==> config.mk <==
export PLATFORM = asap7
export DESIGN_NAME = ex_mc_stage
export DESIGN_NICKNAME = d
export VERILOG_FILES = /design/src/rtl/ex_mc_pkg.sv /design/src/rtl/ex_iter_mul.sv /design/src/rtl/ex_mc_stage.sv
export SDC_FILE = /design/constraint.sdc
export NUM_CORES = 1
export LEC_CHECK = 0
export BUFFER_PORTS_ARGS = -buffer_cell BUFx2_ASAP7_75t_R
export CELL_PAD_IN_SITES_DETAIL_PLACEMENT = 1
export CELL_PAD_IN_SITES_GLOBAL_PLACEMENT = 2
export CORE_UTILIZATION = 35
export CORNER = TC
export CTS_CLUSTER_DIAMETER = 40
export DETAILED_ROUTE_END_ITERATION = 12
export GPL_ROUTABILITY_DRIVEN = 0
export PLACE_DENSITY_LB_ADDON = 0.08
export SETUP_SLACK_MARGIN = 10.0
export SLEW_MARGIN = 30
export SYNTH_ARGS = -nofsm -noshare
export SYNTH_HDL_FRONTEND = slang
export SYNTH_HIERARCHICAL = 1
export SYNTH_MINIMUM_KEEP_SIZE = 0
export SYNTH_SLANG_ARGS = --single-unit
==> constraint.sdc <==
# times in ps, capacitances in fF
create_clock -name clk -period 530 [get_ports clk]
set_clock_uncertainty 20 [all_clocks]
set_input_delay 0 -clock clk [delete_from_list [all_inputs] [get_ports clk]]
set_output_delay 0 -clock clk [all_outputs]
set_load 5 [all_outputs]
==> src/rtl/ex_mc_pkg.sv <==
// Shared op codes, forward selects, FSM state type and control bundle for the
// multi-cycle execute stage.
package ex_mc_pkg;

  localparam logic [3:0] OP_SUB = 4'd0;
  localparam logic [3:0] OP_ADD = 4'd1;
  localparam logic [3:0] OP_SLT = 4'd2;
  localparam logic [3:0] OP_AND = 4'd3;
  localparam logic [3:0] OP_OR  = 4'd4;
  localparam logic [3:0] OP_XOR = 4'd5;
  localparam logic [3:0] OP_SHL = 4'd6;
  localparam logic [3:0] OP_SHR = 4'd7;
  localparam logic [3:0] OP_MUL = 4'd8;

  localparam logic [1:0] FWD_RF   = 2'd0;
  localparam logic [1:0] FWD_MEM  = 2'd1;
  localparam logic [1:0] FWD_WB   = 2'd2;
  localparam logic [1:0] FWD_RF_B = 2'd3;

  typedef enum logic [1:0] {
    ST_IDLE     = 2'd0,
    ST_MUL_BUSY = 2'd1,
    ST_MUL_DONE = 2'd2
  } mc_state_e;

  typedef struct packed {
    logic reg_write;
    logic mem_read;
    logic mem_write;
    logic mem_to_reg;
    logic branch;
    logic mov;
    logic valid;
  } ctrl_t;

endpackage

==> src/rtl/ex_iter_mul.sv <==
// Iterative shift-add multiplier: one partial product per cycle, DATA_WIDTH
// cycles, low DATA_WIDTH bits kept. Only built when EX_MC_MUL_EN is defined.
`ifdef EX_MC_MUL_EN
module ex_iter_mul #(
  parameter int DATA_WIDTH = 16
) (
  input  logic                  clk,
  input  logic                  rst,
  input  logic                  clr_i,
  input  logic                  start_i,
  input  logic [DATA_WIDTH-1:0] a_i,
  input  logic [DATA_WIDTH-1:0] b_i,
  output logic                  done_o,
  output logic [DATA_WIDTH-1:0] product_o
);

  localparam int CW = $clog2(DATA_WIDTH);

  logic [DATA_WIDTH-1:0] mcand_q, mcand_d;
  logic [DATA_WIDTH-1:0] mplier_q, mplier_d;
  logic [DATA_WIDTH-1:0] acc_q, acc_d;
  logic [CW-1:0]         cnt_q, cnt_d;
  logic                  run_q, run_d;
  logic                  last_s;

  // done_o flags the final step so the owner can change state on the same edge
  assign last_s    = run_q && (cnt_q == CW'(DATA_WIDTH - 1));
  assign done_o    = last_s;
  assign product_o = acc_q;

  always_comb begin
    mcand_d  = mcand_q;
    mplier_d = mplier_q;
    acc_d    = acc_q;
    cnt_d    = cnt_q;
    run_d    = run_q;
    if (clr_i) begin
      mcand_d  = '0;
      mplier_d = '0;
      acc_d    = '0;
      cnt_d    = '0;
      run_d    = 1'b0;
    end else if (start_i) begin
      mcand_d  = a_i;
      mplier_d = b_i;
      acc_d    = '0;
      cnt_d    = '0;
      run_d    = 1'b1;
    end else if (run_q) begin
      if (mplier_q[0]) begin
        acc_d = acc_q + mcand_q;
      end else begin
        acc_d = acc_q;
      end
      mcand_d  = mcand_q << 1;
      mplier_d = mplier_q >> 1;
      cnt_d    = cnt_q + CW'(1);
      run_d    = !last_s;
    end else begin
      run_d = 1'b0;
    end
  end

  always_ff @(posedge clk) begin
    if (rst) begin
      mcand_q  <= '0;
      mplier_q <= '0;
      acc_q    <= '0;
      cnt_q    <= '0;
      run_q    <= 1'b0;
    end else begin
      mcand_q  <= mcand_d;
      mplier_q <= mplier_d;
      acc_q    <= acc_d;
      cnt_q    <= cnt_d;
      run_q    <= run_d;
    end
  end

endmodule
`endif

==> src/rtl/ex_mc_stage.sv <==
// Execute stage with forwarding, single-cycle ALU and EX/MEM register.
// EX_MC_MUL_EN adds the iterative MUL op, its FSM and the busy_o stall request.
module ex_mc_stage
  import ex_mc_pkg::*;
#(
  parameter int DATA_WIDTH = 16,
  parameter int ADDR_WIDTH = 8,
  parameter int REG_WIDTH  = 4,
  parameter int IMM_WIDTH  = 8
) (
  input  logic                  clk,
  input  logic                  rst,
  input  logic                  validE_i,
  input  logic [ADDR_WIDTH-1:0] pcE_i,
  input  logic [IMM_WIDTH-1:0]  immE_i,
  input  logic [REG_WIDTH-1:0]  rsE_i,
  input  logic [REG_WIDTH-1:0]  rdE_i,
  input  logic [DATA_WIDTH-1:0] r1_data_i,
  input  logic [DATA_WIDTH-1:0] r2_data_i,
  input  logic [3:0]            aluopE_i,
  input  logic                  RegWriteE_i,
  input  logic                  RegDstE_i,
  input  logic                  MemReadE_i,
  input  logic                  MemWriteE_i,
  input  logic                  MemToRegE_i,
  input  logic                  BranchE_i,
  input  logic                  MovE_i,
  input  logic [1:0]            fwd1_i,
  input  logic [1:0]            fwd2_i,
  input  logic [DATA_WIDTH-1:0] WBResultM_i,
  input  logic [DATA_WIDTH-1:0] ResultW_i,
  input  logic                  flush_i,
  input  logic                  stall_i,
  output logic                  busy_o,
  output logic [ADDR_WIDTH-1:0] PCM_o,
  output logic [DATA_WIDTH-1:0] WriteDataM_o,
  output logic [DATA_WIDTH-1:0] alu_outM_o,
  output logic [IMM_WIDTH-1:0]  immM_o,
  output logic [REG_WIDTH-1:0]  rsM_o,
  output logic [REG_WIDTH-1:0]  WriteRegM_o,
  output logic                  RegWriteM_o,
  output logic                  MemReadM_o,
  output logic                  MemWriteM_o,
  output logic                  MemToRegM_o,
  output logic                  BranchM_o,
  output logic                  MovM_o,
  output logic                  validM_o
);

  localparam int SHW = $clog2(DATA_WIDTH);

  typedef struct packed {
    logic [ADDR_WIDTH-1:0] pc;
    logic [DATA_WIDTH-1:0] wd;
    logic [DATA_WIDTH-1:0] alu;
    logic [IMM_WIDTH-1:0]  imm;
    logic [REG_WIDTH-1:0]  rs;
    logic [REG_WIDTH-1:0]  wr;
    ctrl_t                 ctrl;
  } exmem_t;

  logic [DATA_WIDTH-1:0] op1_s, op2_s, alu_s;
  exmem_t                e_s, ld_s, exmem_q, exmem_d;

  always_comb begin
    case (fwd1_i)
      FWD_MEM: op1_s = WBResultM_i;
      FWD_WB:  op1_s = ResultW_i;
      default: op1_s = r1_data_i;
    endcase
    case (fwd2_i)
      FWD_MEM: op2_s = WBResultM_i;
      FWD_WB:  op2_s = ResultW_i;
      default: op2_s = r2_data_i;
    endcase
  end

  // MUL falls to default here; when enabled it is produced by the multiplier
  always_comb begin
    case (aluopE_i)
      OP_SUB:  alu_s = op1_s - op2_s;
      OP_ADD:  alu_s = op1_s + op2_s;
      OP_SLT:  alu_s = {{(DATA_WIDTH-1){1'b0}}, (op1_s < op2_s)};
      OP_AND:  alu_s = op1_s & op2_s;
      OP_OR:   alu_s = op1_s | op2_s;
      OP_XOR:  alu_s = op1_s ^ op2_s;
      OP_SHL:  alu_s = op1_s << op2_s[SHW-1:0];
      OP_SHR:  alu_s = op1_s >> op2_s[SHW-1:0];
      default: alu_s = '0;
    endcase
  end

  always_comb begin
    e_s.pc              = pcE_i;
    e_s.wd              = op1_s;
    e_s.alu             = alu_s;
    e_s.imm             = immE_i;
    e_s.rs              = rsE_i;
    e_s.wr              = RegDstE_i ? rsE_i : rdE_i;
    e_s.ctrl.reg_write  = RegWriteE_i;
    e_s.ctrl.mem_read   = MemReadE_i;
    e_s.ctrl.mem_write  = MemWriteE_i;
    e_s.ctrl.mem_to_reg = MemToRegE_i;
    e_s.ctrl.branch     = BranchE_i;
    e_s.ctrl.mov        = MovE_i;
    e_s.ctrl.valid      = validE_i;
  end

`ifdef EX_MC_MUL_EN
  mc_state_e             state_q, state_d;
  exmem_t                lat_q, lat_d;
  logic                  start_s, mul_done_s;
  logic [DATA_WIDTH-1:0] product_s;

  // A flushed instruction never starts a multiply
  assign start_s = (state_q == ST_IDLE) && validE_i && (aluopE_i == OP_MUL) && !flush_i;

  ex_iter_mul #(.DATA_WIDTH(DATA_WIDTH)) u_mul (
    .clk       (clk),
    .rst       (rst),
    .clr_i     (flush_i),
    .start_i   (start_s),
    .a_i       (op1_s),
    .b_i       (op2_s),
    .done_o    (mul_done_s),
    .product_o (product_s)
  );

  always_ff @(posedge clk) begin
    if (rst) begin
      state_q <= ST_IDLE;
      lat_q   <= '0;
    end else begin
      state_q <= state_d;
      lat_q   <= lat_d;
    end
  end

  always_comb begin
    state_d = state_q;
    lat_d   = lat_q;
    if (start_s) begin
      lat_d = e_s;
    end else if (flush_i) begin
      lat_d = '0;
    end else begin
      lat_d = lat_q;
    end
    case (state_q)
      ST_IDLE:     state_d = start_s ? ST_MUL_BUSY : ST_IDLE;
      ST_MUL_BUSY: state_d = flush_i ? ST_IDLE : (mul_done_s ? ST_MUL_DONE : ST_MUL_BUSY);
      ST_MUL_DONE: state_d = flush_i ? ST_IDLE : (stall_i ? ST_MUL_DONE : ST_IDLE);
      default:     state_d = ST_IDLE;
    endcase
  end

  always_comb begin
    busy_o = 1'b0;
    ld_s   = '0;
    case (state_q)
      ST_IDLE: begin
        busy_o = start_s;
        if (!start_s && validE_i) begin
          ld_s = e_s;
        end else begin
          ld_s = '0;
        end
      end
      ST_MUL_BUSY: begin
        busy_o = 1'b1;
        ld_s   = '0;
      end
      ST_MUL_DONE: begin
        busy_o = stall_i;
        ld_s   = lat_q;
        ld_s.alu = product_s;
      end
      default: begin
        busy_o = 1'b0;
        ld_s   = '0;
      end
    endcase
  end
`else
  assign busy_o = 1'b0;

  always_comb begin
    if (validE_i) begin
      ld_s = e_s;
    end else begin
      ld_s = '0;
    end
  end
`endif

  always_comb begin
    if (flush_i) begin
      exmem_d = '0;
    end else if (stall_i) begin
      exmem_d = exmem_q;
    end else begin
      exmem_d = ld_s;
    end
  end

  always_ff @(posedge clk) begin
    if (rst) begin
      exmem_q <= '0;
    end else begin
      exmem_q <= exmem_d;
    end
  end

  assign PCM_o        = exmem_q.pc;
  assign WriteDataM_o = exmem_q.wd;
  assign alu_outM_o   = exmem_q.alu;
  assign immM_o       = exmem_q.imm;
  assign rsM_o        = exmem_q.rs;
  assign WriteRegM_o  = exmem_q.wr;
  assign RegWriteM_o  = exmem_q.ctrl.reg_write;
  assign MemReadM_o   = exmem_q.ctrl.mem_read;
  assign MemWriteM_o  = exmem_q.ctrl.mem_write;
  assign MemToRegM_o  = exmem_q.ctrl.mem_to_reg;
  assign BranchM_o    = exmem_q.ctrl.branch;
  assign MovM_o       = exmem_q.ctrl.mov;
  assign validM_o     = exmem_q.ctrl.valid;

endmodule

---- Yosys cells after proc, flatten, opt, wreduce, memory -nomap -nowiden ----
Index checks and enable logic that the tools add are counted.
cells by class
  $add $sub $neg .......................... 2
  equal/unequal tests ..................... 11
  reduce and logical (&&, ||, !) cells .... 2
  mux-type cells .......................... 5
  magnitude comparators ................... 1
  shift operators ......................... 2
  bitwise gates (word level) .............. 3
operators by type and width
  operator              number
  $pmux W16 S8          1
  $pmux W16 S2          2
  $mux W63              1
  $add A16 B16 Y16      1
  $and A16 B16 Y16      1
  $eq A4 B3 Y1 const B  4
  $lt A16 B16 Y1        1
  $or A16 B16 Y16       1
  $shl A16 B4 Y16       1
  $shr A16 B4 Y16       1
  $sub A16 B16 Y16      1
  $xor A16 B16 Y16      1
  $eq A4 B2 Y1 const B  2
  $eq A2 B1 Y1 const B  2
  $eq A2 B2 Y1 const B  2
  $eq A4 B1 Y1 const B  1
  $logic_not A4 Y1      1
  $mux W4               1
  $reduce_or A2 Y1      1
storage, ports and cells
  output and inout port bits .............. 64
  logic and storage cells ................. 39
  bits in registers ....................... 63
  input bits .............................. 108

---- Logic depth before layout (Yosys ltp) ----
Gate-level depths: netlist (run 1).
  word-level depth ........................ 5
  depth in mapped cells ................... 18
  depth with buffers taken out ............ 14

---- Worst setup path before layout (run 1) ----
OpenSTA, ideal clock, no wires.
  kind .................................... input -> register
  start ................................... input port fwd2_i[0]
  end ..................................... register exmem_q, in the netlist alu_outM_o[12]
  data arrival time ....................... 468.9 ps
  required time ........................... 504.6 ps
  cell stages on the path ................. 18
  library setup time ...................... 5.4 ps
  setup slack ............................. 35.7 ps
  buffers on the path ..................... 4
  path through ............................ BUFx4f INVx3 BUFx2 OA211x2 NOR2x1 INVx1 BUFx2 BUFx2 FAx1 INVx1 MAJx2 AO211x2 AO31x2 OA21x2 OA211x2 OR3x1 AO32x1 AND2x2
between the ends
  cells in the longest elaborated chain, start to end .. 5
  elaborated cells on any way between the ends .. 12
  those cells by class .................... add/sub: 2; eq/ne: 2; shift: 2; mux: 3; bitwise: 3
RTL lines
  item                                          RTL line            RTL
  start, declared                               ex_mc_stage.sv:29   input logic [1:0] fwd2_i,
  $eq A2 B2 Y1 or $eq A2 B1 Y1 (tied branches)  ex_mc_stage.sv:71   case (fwd2_i)
  $pmux W16 S2 *                                ex_mc_stage.sv:71
  $add A16 B16 Y16 (tied with other cells)      ex_mc_stage.sv:82   OP_ADD: alu_s = op1_s + op2_s;
  $pmux W16 S8 *                                ex_mc_stage.sv:80   case (aluopE_i)
  $mux W63 *                                    ex_mc_stage.sv:188  if (validE_i) begin
  end signal, assigned                          ex_mc_stage.sv:210  exmem_q <= exmem_d;
  end, declared                                 ex_mc_stage.sv:63   exmem_t e_s, ld_s, exmem_q, exmem_d;
Every way passes the cells marked *; elsewhere a longest branch is shown, timed or not.
A chain may end at the register's enable or synchronous reset.

---- Worst setup path in the final report (run 1) ----
  start ................................... input port fwd1_i[1]
  end ..................................... register exmem_q, in the netlist alu_outM_o[14]
between the ends
  cells in the longest elaborated chain, start to end .. 5
  elaborated cells on any way between the ends .. 12
  those cells by class .................... add/sub: 2; eq/ne: 2; shift: 2; mux: 3; bitwise: 3
RTL lines
  item                                          RTL line            RTL
  start, declared                               ex_mc_stage.sv:28   input logic [1:0] fwd1_i,
  $eq A2 B2 Y1 or $eq A2 B1 Y1 (tied branches)  ex_mc_stage.sv:66   case (fwd1_i)
  $pmux W16 S2 *                                ex_mc_stage.sv:66
  $add A16 B16 Y16 (tied with other cells)      ex_mc_stage.sv:82
  $pmux W16 S8 *                                ex_mc_stage.sv:80
  $mux W63 *                                    ex_mc_stage.sv:188
Marked as above.

==> results.json, run 1 <==
{
  "yosysWarnings": 32,
  "clockBufferDepth": 2,
  "arrival_ps": 482,
  "cts_buffers": 9,
  "wl_per_cell_um": 2.82,
  "io_buffers": 170,
  "hpwl_mm": 3.30,
  "layout_min_cycle_time_ps": 439,
  "vias": 11357,
  "worstReg2RegEnd": "alu_outM_o[13]$_SDFFE_PP0N_",
  "r2r_slack_ps": 297,
  "design_area_um2": 145,
  "grt_pass1_vias": 10542,
  "antenna_left": 0,
  "hold_viol": 0,
  "synth.area.top_cells": "DFFHQNx1 (15%), OA211x2 (9.1%), AND2x2 (7.9%)",
  "nFillCells": 2390,
  "final_max_slew_viol_count": 0,
  "clock.fmax_ghz": 2.28,
  "synth-seq-area-share_pct": 15.3,
  "routed_via_density": 7.56,
  "totalWireLength_mm": 4.24,
  "post_cts_resize_count": 0,
  "cp-end-kind": "flop",
  "hold_class": "in -> reg",
  "syn_area_um2": 120,
  "dr.pass1.iters": 4,
  "cts_tree": "built",
  "yosysTopAreaCell": "DFFHQNx1",
  "synthesis.nets": 1200,
  "synth_cell_type_count": 45,
  "fin_tns_setup_ps": 0,
  "synth_seq_cells": 63,
  "layout_common_cells": "BUFx2 (313), INVx1 (134), AND2x2 (108)",
  "grt_start_max_net_pins": 61,
  "rsz0062_at_grt": "no",
  "dp_cells": 1345,
  "tightest_slew_ps": 196,
  "slew-limit-headroom_pct": 38.7,
  "grt_overflow": 0,
  "drt_iter0_drc": 217,
  "clock_latency_ps": 66,
  "fp-row-count": 68,
  "critPathKind": "in -> reg",
  "cts-root-buf": "BUFx4",
  "grt_usage_pct": 12.1,
  "maxCapViolCount": 0,
  "synth_top_area_share_pct": 15.3,
  "power_uw": 645,
  "cts_sinks": 63,
  "cts_setup_buffers": 0,
  "status": "finished, final reports clean",
  "start_util_pct": 35.3,
  "instances_no_fill": 1503,
  "final_common_cell": "BUFx2",
  "synth_cells": 1091,
  "layout-drive-gt1-share_pct": 54.6,
  "diodes": 0,
  "post_dp_cell_area_um2": 132,
  "worstHoldEndpoint": "WriteDataM_o[4]$_SDFFE_PP0N_",
  "worstPathRequired_ps": 572,
  "dieArea_um2": 420,
  "worstHoldStart": "WBResultM_i[4]",
  "worstReg2RegStart": "alu_outM_o[13]$_SDFFE_PP0N_",
  "hold-worst-slack_ps": 5.65,
  "cp_max_fo": 25,
  "pwr_density_cell_nw_per_um2": 4460,
  "leakage_uw": 0.124,
  "avgSynthCellArea_um2": 0.110,
  "post-route-period-util_pct": 82.9,
  "setup_viol": 0,
  "whs_path_depth": 5,
  "die_x_um": 20.5,
  "drc_errors": 0,
  "area_growth_pct": 20.8,
  "grt_pass1_wl_mm": 6.14,
  "design.core.area_um2": 339,
  "startpoint_type": "primary input",
  "htree_levels": 3,
  "die_y_um": 20.5,
  "irDropWorstVdd_v": 0.00144,
  "path_clk_slew_ps": 23,
  "cts_hold_buf": 140,
  "ios": 172,
  "rr_worst_depth": 7,
  "fin_nets": 1471
}
kinds of logic after synthesis:
group	synth area share, %
AOI/OAI and AO/OA	39.6
and+or+nand+nor	26.6
buffers and inverters	10.7
DFF	15.3
xor gates and xnor gates	4.45
adders and majority gates	3.24
other	0.0365
layer usage:
metal  track usage [%]  wire length, um
M6                   0                0
M5                2.09              124
M7                   0                0
M2                27.8             1740
M3                25.4             2070
M4                3.05              310
flip-flops by register name, indices dropped and copies added (netlist names):
register,cells
immM_o,8
validM_o,1
rsM_o,4
WriteRegM_o,4
RegWriteM_o,1
MemToRegM_o,1
MovM_o,1
WriteDataM_o,16
MemWriteM_o,1
BranchM_o,1
alu_outM_o,16
MemReadM_o,1
PCM_o,8
final cells by class:
class                      count  area (um2)  area share [%]
tie                            1      0.0437          0.0302
timing repair buffer         342        25.5            17.7
clock buffer                  14        1.95            1.35
multi-input combinational    807        88.5            61.2
tap                          136        3.97            2.74
inverter                     138        6.11            4.22
clock inverter                 2       0.190           0.131
sequential                    63        18.4            12.7
synthesized netlist by cell type, drive strengths merged:
cell    number
INV        138
AND2       108
OA211       93
NAND2       89
BUF         82
AO21        72
DFFHQN      63
OA21        61
AO22        44
NOR2        39
OR2         38
OR3         33
XNOR2       32
MAJ         28
OR4         26
AO221       18
OAI21       18
AOI211      16
AOI21       15
OAI22       15
AO211       13
AND3        11
AO32        10
AND4         6
OA221        4
OA222        3
OA33         3
AND5         2
OA22         2
OR5          2
AO31         1
AOI221       1
FA           1
NAND3        1
NOR3         1
TIELO        1
XOR2         1
stage by stage:
step | util [%] | setup slack (ps)
CTS | 42.6 | 101
floorplan | - | 35.7
global route | 42.7 | 88.6
global placement | 39.0 | 41.6
finish | 42.7 | 90.9
detailed placement | 39.0 | 40.3
report_power, final:
part           switching [uW]  leakage [uW]  total (uW)  internal [uW]
registers                1.07        0.0139         145            144
clock network            56.7       0.00284         129           72.2
logic                     195         0.108         371            176
how the worst max path moves through the flow:
stage               cells after the start  slack (ps)                           to  startpoint
floorplan                              18          36  alu_outM_o[12]$_SDFFE_PP0N_   fwd2_i[0]
detailed placement                     12          40   alu_outM_o[0]$_SDFFE_PP0N_   fwd1_i[1]
global placement                       12          42   alu_outM_o[0]$_SDFFE_PP0N_   fwd1_i[1]
CTS                                    13         101  alu_outM_o[14]$_SDFFE_PP0N_   fwd1_i[1]
global route                           13          89  alu_outM_o[14]$_SDFFE_PP0N_   fwd1_i[1]
finish                                 13          91  alu_outM_o[14]$_SDFFE_PP0N_   fwd1_i[1]
critical path: stages:
cell and delay [ps]:
BUFx2 51, INVx2 46, AO211x2 36, NAND2x1 41, XNOR2x2 55, OR2x2 33, OA33x2 37, OA211x2 42
OA21x2 30, XNOR2x1 20, AO221x1 28, AO32x1 30, BUFx2 19
Power figures use the tool's default switching activity.
==> run 2, diff against run 1 <==
Settings changed: ABC_AREA set to 1, CORE_UTILIZATION 35 to 36.
Clock period 530 ps to 430 ps, I/O delays scaled along.
==> results.json, run 2 <==
{
  "layout_common_cells": "BUFx2 (316), INVx1 (181), NAND2x1 (178)",
  "avgSynthCellArea_um2": 0.106,
  "status": "finished, final reports clean",
  "fp-row-count": 70,
  "rr_worst_depth": 5,
  "leakage_uw": 0.133,
  "synth.most_common_cell": "INVx1",
  "io_buffers": 170,
  "async_reset_ff_share_pct": 0,
  "power_uw": 879,
  "design.core.area_um2": 359,
  "dr.pass1.iters": 4,
  "p_switching_uw": 421,
  "clock.fmax_ghz": 2.72,
  "synth_top_area_share_pct": 14.0,
  "cp-end-kind": "flop",
  "die_y_um": 21.1,
  "path_clk_slew_ps": 24,
  "dieArea_um2": 444,
  "post_cts_resize_count": 0,
  "whs_path_depth": 6,
  "rsz0062_at_grt": "no",
  "synth_cell_type_count": 40,
  "grt_overflow": 0,
  "hold_viol": 0,
  "worstReg2RegStart": "PCM_o[3]$_SDFFE_PP0N_",
  "layout_min_cycle_time_ps": 368,
  "yosysWarnings": 32,
  "grt_pass1_wl_mm": 6.36,
  "p_clk_share_pct": 19.5,
  "design_area_um2": 160,
  "pwr_density_cell_nw_per_um2": 5480,
  "antenna_left": 0,
  "yosysTopAreaCell": "DFFHQNx1",
  "totalWireLength_mm": 4.25,
  "comb_power_share_pct": 60.3,
  "swShare_pct": 47.9,
  "die_x_um": 21.1,
  "ys_top_cells_by_count": "INVx1 (181), NAND2x1 (178), NOR2x1 (148), OAI21x1 (110), AOI21x1 (101)",
  "cts_sinks": 63,
  "maxCapViolCount": 0,
  "post_dp_cell_area_um2": 147,
  "wl_per_cell_um": 2.50,
  "post-route-period-util_pct": 85.5,
  "irDropWorstVdd_v": 0.00138,
  "cts_buffers": 9,
  "clockBufferDepth": 2,
  "fin_tns_setup_ps": 0,
  "arrival_ps": 404,
  "layout-drive-gt1-share_pct": 33.0,
  "ys.flop_type": "DFFHQNx1",
  "internal-power_uw": 458,
  "worstHoldStart": "r1_data_i[12]",
  "hpwl_mm": 3.47,
  "final_max_slew_viol_count": 0,
  "worstReg2RegEnd": "PCM_o[3]$_SDFFE_PP0N_",
  "setup_viol": 0,
  "crit_path_frequent_cell": "OAI21x1",
  "seqPwrFrac_pct": 20.3,
  "cp_cell_sequence": "BUFx2, XNOR2x2, BUFx3, AND2x2, NOR2x2, INVx1, NOR2x1, INVx1, OAI21x1, AOI21x1, OAI21x1, XOR2x2, NOR2x1, OAI21x1, AOI21x1, BUFx2",
  "critPathTopFamily": "buffers and inverters",
  "nFillCells": 2658,
  "path_buf_inv": 5,
  "synth-seq-area-share_pct": 14.0,
  "area_growth_pct": 22.6,
  "synth_cells": 1234,
  "ios": 172,
  "grt_usage_pct": 11.8,
  "diodes": 0,
  "hold_class": "in -> reg",
  "final_common_cell": "BUFx2",
  "slowest_delay_ps": 47,
  "crit_path_start": "fwd2_i[0]",
  "worstHoldEndpoint": "WriteDataM_o[12]$_SDFFE_PP0N_",
  "clock_latency_ps": 68,
  "cts_tree": "built",
  "startpoint_type": "primary input",
  "fin_nets": 1660,
  "syn_area_um2": 131,
  "drt_iter0_drc": 193,
  "cts-root-buf": "BUFx4",
  "drc_errors": 0,
  "routed_via_density": 6.95,
  "cp_max_fo": 9,
  "tightest_slew_ps": 167,
  "synth_seq_cells": 63,
  "worstPathRequired_ps": 466,
  "cp_slowest_cell": "XNOR2x2",
  "slew-limit-headroom_pct": 47.9,
  "grt_start_max_net_pins": 64,
  "synth.area.top_cells": "DFFHQNx1 (14%), NAND2x1 (12%), NOR2x1 (9.9%)",
  "r2r_slack_ps": 247,
  "critPathKind": "in -> reg",
  "htree_levels": 3,
  "start_util_pct": 36.4,
  "grt_pass1_vias": 11282,
  "vias": 11779,
  "synthesis.nets": 1343
}
-- run 2: cell count changes in the layout (fill, tap and decap cells not counted), moves of 33 or more --
| cell | before | now |
|---|---|---|
| OA21x2 | 61 | 27 |
| OAI21x1 | 18 | 110 |
| NAND2x1 | 89 | 178 |
| NOR2x1 | 39 | 148 |
| AND3x1 | 11 | 60 |
| INVx1 | 134 | 181 |
| NAND3x1 | 1 | 37 |
| OA211x2 | 93 | 1 |
| AND2x2 | 108 | 45 |
| OR2x2 | 38 | 5 |
| AOI21x1 | 15 | 101 |
-- run 2: power by group through the flow --
stage,Combinational (uW),Clock (uW),Sequential [uW]
global placement,506,0,186
floorplan,414,0,185
CTS,530,174,178
global route,555,182,178
finish,529,171,178
detailed placement,509,0,186
-- run 2: cell families (layout without fill, tap and decap cells) --
logic type	Yosys count	in the layout	synth area share (%)
xor+xnor	29	29	3.55
other cells	1	1	0.0334
compound gates	372	372	33.2
flops	63	63	14.0
simple gates	525	525	38.8
buf+inv	243	565	10.1
fa+ha+maj	1	1	0.156
-- run 2: stage by stage --
stage	utilization (%)	hold WS [ps]	cells	setup slack, ps
finish	44.7	2.50	1696	62.2
global route	44.7	0.487	1696	54.8
CTS	44.7	0.125	1696	72.9
detailed placement	40.9	17.1	1534	-1.95
global placement	40.9	16.6	1532	1.47
floorplan	-	-0.00725	1234	12.0
-- run 2: area by class of cell --
class                           count  area [um2]  area share (%)
Multi-Input combinational cell    927        99.2            61.8
Tie cell                            1      0.0437          0.0273
Tap cell                          140        4.08            2.54
Clock inverter                      5       0.919           0.572
Clock buffer                       11        1.79            1.12
Inverter                          186        8.25            5.14
Timing Repair Buffer              363        27.8            17.3
Sequential cell                    63        18.4            11.4
-- run 2: how the worst max path moves through the flow --
stage | cells after the start | endpoint
2_1_floorplan | 16 | alu_outM_o[8]$_SDFFE_PP0N_
3_3_place_gp | 16 | alu_outM_o[13]$_SDFFE_PP0N_
3_5_place_dp | 16 | alu_outM_o[13]$_SDFFE_PP0N_
4_1_cts | 16 | alu_outM_o[8]$_SDFFE_PP0N_
5_1_grt | 16 | alu_outM_o[8]$_SDFFE_PP0N_
6_report | 16 | alu_outM_o[8]$_SDFFE_PP0N_
-- run 2: worst register-to-register path: cells and delay by family, from the launching register on --
family,cells,stage delay (ps)
buffers and inverters,3,53
flip-flops,1,53
AO/OA/AOI/OAI,1,26
AND/OR/NAND/NOR,1,23
-- run 2: metal layers --
layer | vias to the layer above | wire length, um | GRT usage (%)
M1 | 4690 | - | -
M6 | 0 | 0 | 0
M7 | - | 0 | 0
M2 | 6522 | 1820 | 28.2
M3 | 478 | 2060 | 24.1
M4 | 89 | 286 | 2.83
M5 | 0 | 85 | 1.66
-- run 2: timing repair --
action                     CTS  global route
hold buffers               146             0
hold endpoints to repair    57             0
setup endpoints to repair    0             0
setup buffers                0             0
==> run 3, diff against run 2 <==
Settings changed: BUFFER_PORTS_ARGS -buffer_cell BUFx2_ASAP7_75t_R to not set, CAP_MARGIN set to 20, CORE_UTILIZATION 36 to 39, DONT_BUFFER_PORTS set to 1.
==> results.json, run 3 (synthesis results as in run 2) <==
{
  "comb_power_share_pct": 60.4,
  "internal-power_uw": 421,
  "seqPwrFrac_pct": 21.4,
  "cts_buffers": 9,
  "clockBufferDepth": 2,
  "hold_viol": 0,
  "grt_pass1_vias": 10784,
  "grt_overflow": 0,
  "startpoint_type": "primary input",
  "wl_per_cell_um": 2.75,
  "layout_min_cycle_time_ps": 357,
  "hpwl_mm": 3.30,
  "irDropWorstVdd_v": 0.00149,
  "post_cts_resize_count": 0,
  "rsz0062_at_grt": "no",
  "design.core.area_um2": 330,
  "final_max_slew_viol_count": 0,
  "whs_path_depth": 5,
  "worstReg2RegStart": "PCM_o[0]$_SDFFE_PP0N_",
  "grt_pass1_wl_mm": 6.38,
  "worstPathRequired_ps": 463,
  "final_common_cell": "BUFx2",
  "setup_viol": 0,
  "maxCapViolCount": 0,
  "p_clk_share_pct": 18.1,
  "arrival_ps": 390,
  "cts_setup_buffers": 0,
  "fin_tns_setup_ps": 0,
  "crit_path_frequent_cell": "NAND2x1",
  "cts_tree": "built",
  "path_clk_slew_ps": 25,
  "totalWireLength_mm": 4.30,
  "swShare_pct": 49.4,
  "leakage_uw": 0.119,
  "slowest_delay_ps": 55,
  "dr.pass1.iters": 4,
  "cp-end-kind": "flop",
  "worstHoldStart": "WBResultM_i[13]",
  "ios": 172,
  "htree_levels": 3,
  "vias": 11354,
  "fin_util_pct": 45.4,
  "drc_errors": 0,
  "layout_common_cells": "BUFx2 (211), INVx1 (181), NAND2x1 (178)",
  "grt_usage_pct": 12.7,
  "rr_worst_depth": 5,
  "die_y_um": 20.3,
  "drt_iter0_drc": 129,
  "cp_cell_sequence": "INVx1, NOR2x1, AOI22x1, BUFx2, NAND2x1, NAND2x1, NAND2x1, NOR2x1, NAND2x1, NOR2x1, NAND2x1, NAND2x1, AND2x2, OAI21x1, OAI21x1, AOI21x1",
  "antenna_left": 0,
  "diodes": 0,
  "fp-row-count": 67,
  "pwr_density_cell_nw_per_um2": 5550,
  "fin_nets": 1531,
  "tightest_slew_ps": 181,
  "hold-worst-slack_ps": 0.962,
  "cts-root-buf": "BUFx4",
  "io_buffers": 0,
  "p_switching_uw": 410,
  "clock.fmax_ghz": 2.80,
  "status": "finished, final reports clean",
  "area_growth_pct": 14.5,
  "cts_sinks": 63,
  "cp_max_fo": 12,
  "post-route-period-util_pct": 83.1,
  "hold_class": "in -> reg",
  "layout-drive-gt1-share_pct": 26.9,
  "dieArea_um2": 413,
  "crit_path_start": "fwd1_i[0]",
  "clock_latency_ps": 65,
  "slew-limit-headroom_pct": 43.5,
  "die_x_um": 20.3,
  "grt_start_max_net_pins": 64,
  "cp_slowest_cell": "NOR2x1",
  "start_util_pct": 39.6,
  "critPathKind": "in -> reg",
  "routed_via_density": 7.27
}
run 3: cell types whose count changed in the layout (fill, tap and decap cells not counted):
cell,before,now
BUFx2,316,211
BUFx24,2,1
BUFx3,36,15
BUFx6f,11,8
CKINVDCx6p67,1,0
INVx6,0,2
run 3: layout make-up:
type | instances | area, um2
fillers | 2413 | 180
multi-input cells | 927 | 99.2
flip-flops and latches | 63 | 18.4
repair buffers | 234 | 17.9
inverters | 186 | 8.25
well taps | 134 | 3.91
clock buffers | 10 | 1.36
clock inverters | 6 | 0.802
tie cells | 1 | 0.0437
run 3: power by group through the flow:
stage	sequential (uW)	combinational (uW)	clock [uW]
after floorplan	185	414	0
after global placement	186	464	0
after detailed placement	186	466	0
after CTS	178	501	155
after global routing	178	527	160
final	178	503	151
run 3: per-layer routing:
layer	routed length [um]	global-route usage (%)
M6	0	0
M3	2050	25.7
M4	377	3.93
M2	1760	29.9
M7	0	0
M5	107	2.02
run 3: final timing paths:
kind | end | slack [ps]
min reg2reg | alu_outM_o[13]$_SDFFE_PP0N_ | 71
min | WriteDataM_o[13]$_SDFFE_PP0N_ | 1
max | alu_outM_o[13]$_SDFFE_PP0N_ | 73
max reg2reg | PCM_o[0]$_SDFFE_PP0N_ | 214
run 3: what timing repair did:
action,CTS,global route
hold buffers,211,1
endpoints found under the setup margin,0,0
endpoints found under the hold margin,63,4
run 3: critical path: cells and delay by family:
family / cells / cell delay (ps)
buffers and inverters: 2 / 41
AO/OA/AOI/OAI: 4 / 64
AND/OR/NAND/NOR: 10 / 280
run 3: through the flow:
| stage | worst slack [ps] | power, uW | cells | instance area (um2) |
|---|---|---|---|---|
| 2_1_floorplan | 12.0 | 600 | 1234 | 131 |
| 3_3_place_gp | 33.3 | 649 | 1331 | 132 |
| 3_5_place_dp | 22.5 | 651 | 1333 | 132 |
| 4_1_cts | 83.5 | 834 | 1560 | 150 |
| 5_1_grt | 66.2 | 864 | 1561 | 150 |
| 6_report | 72.6 | 831 | 1561 | 150 |
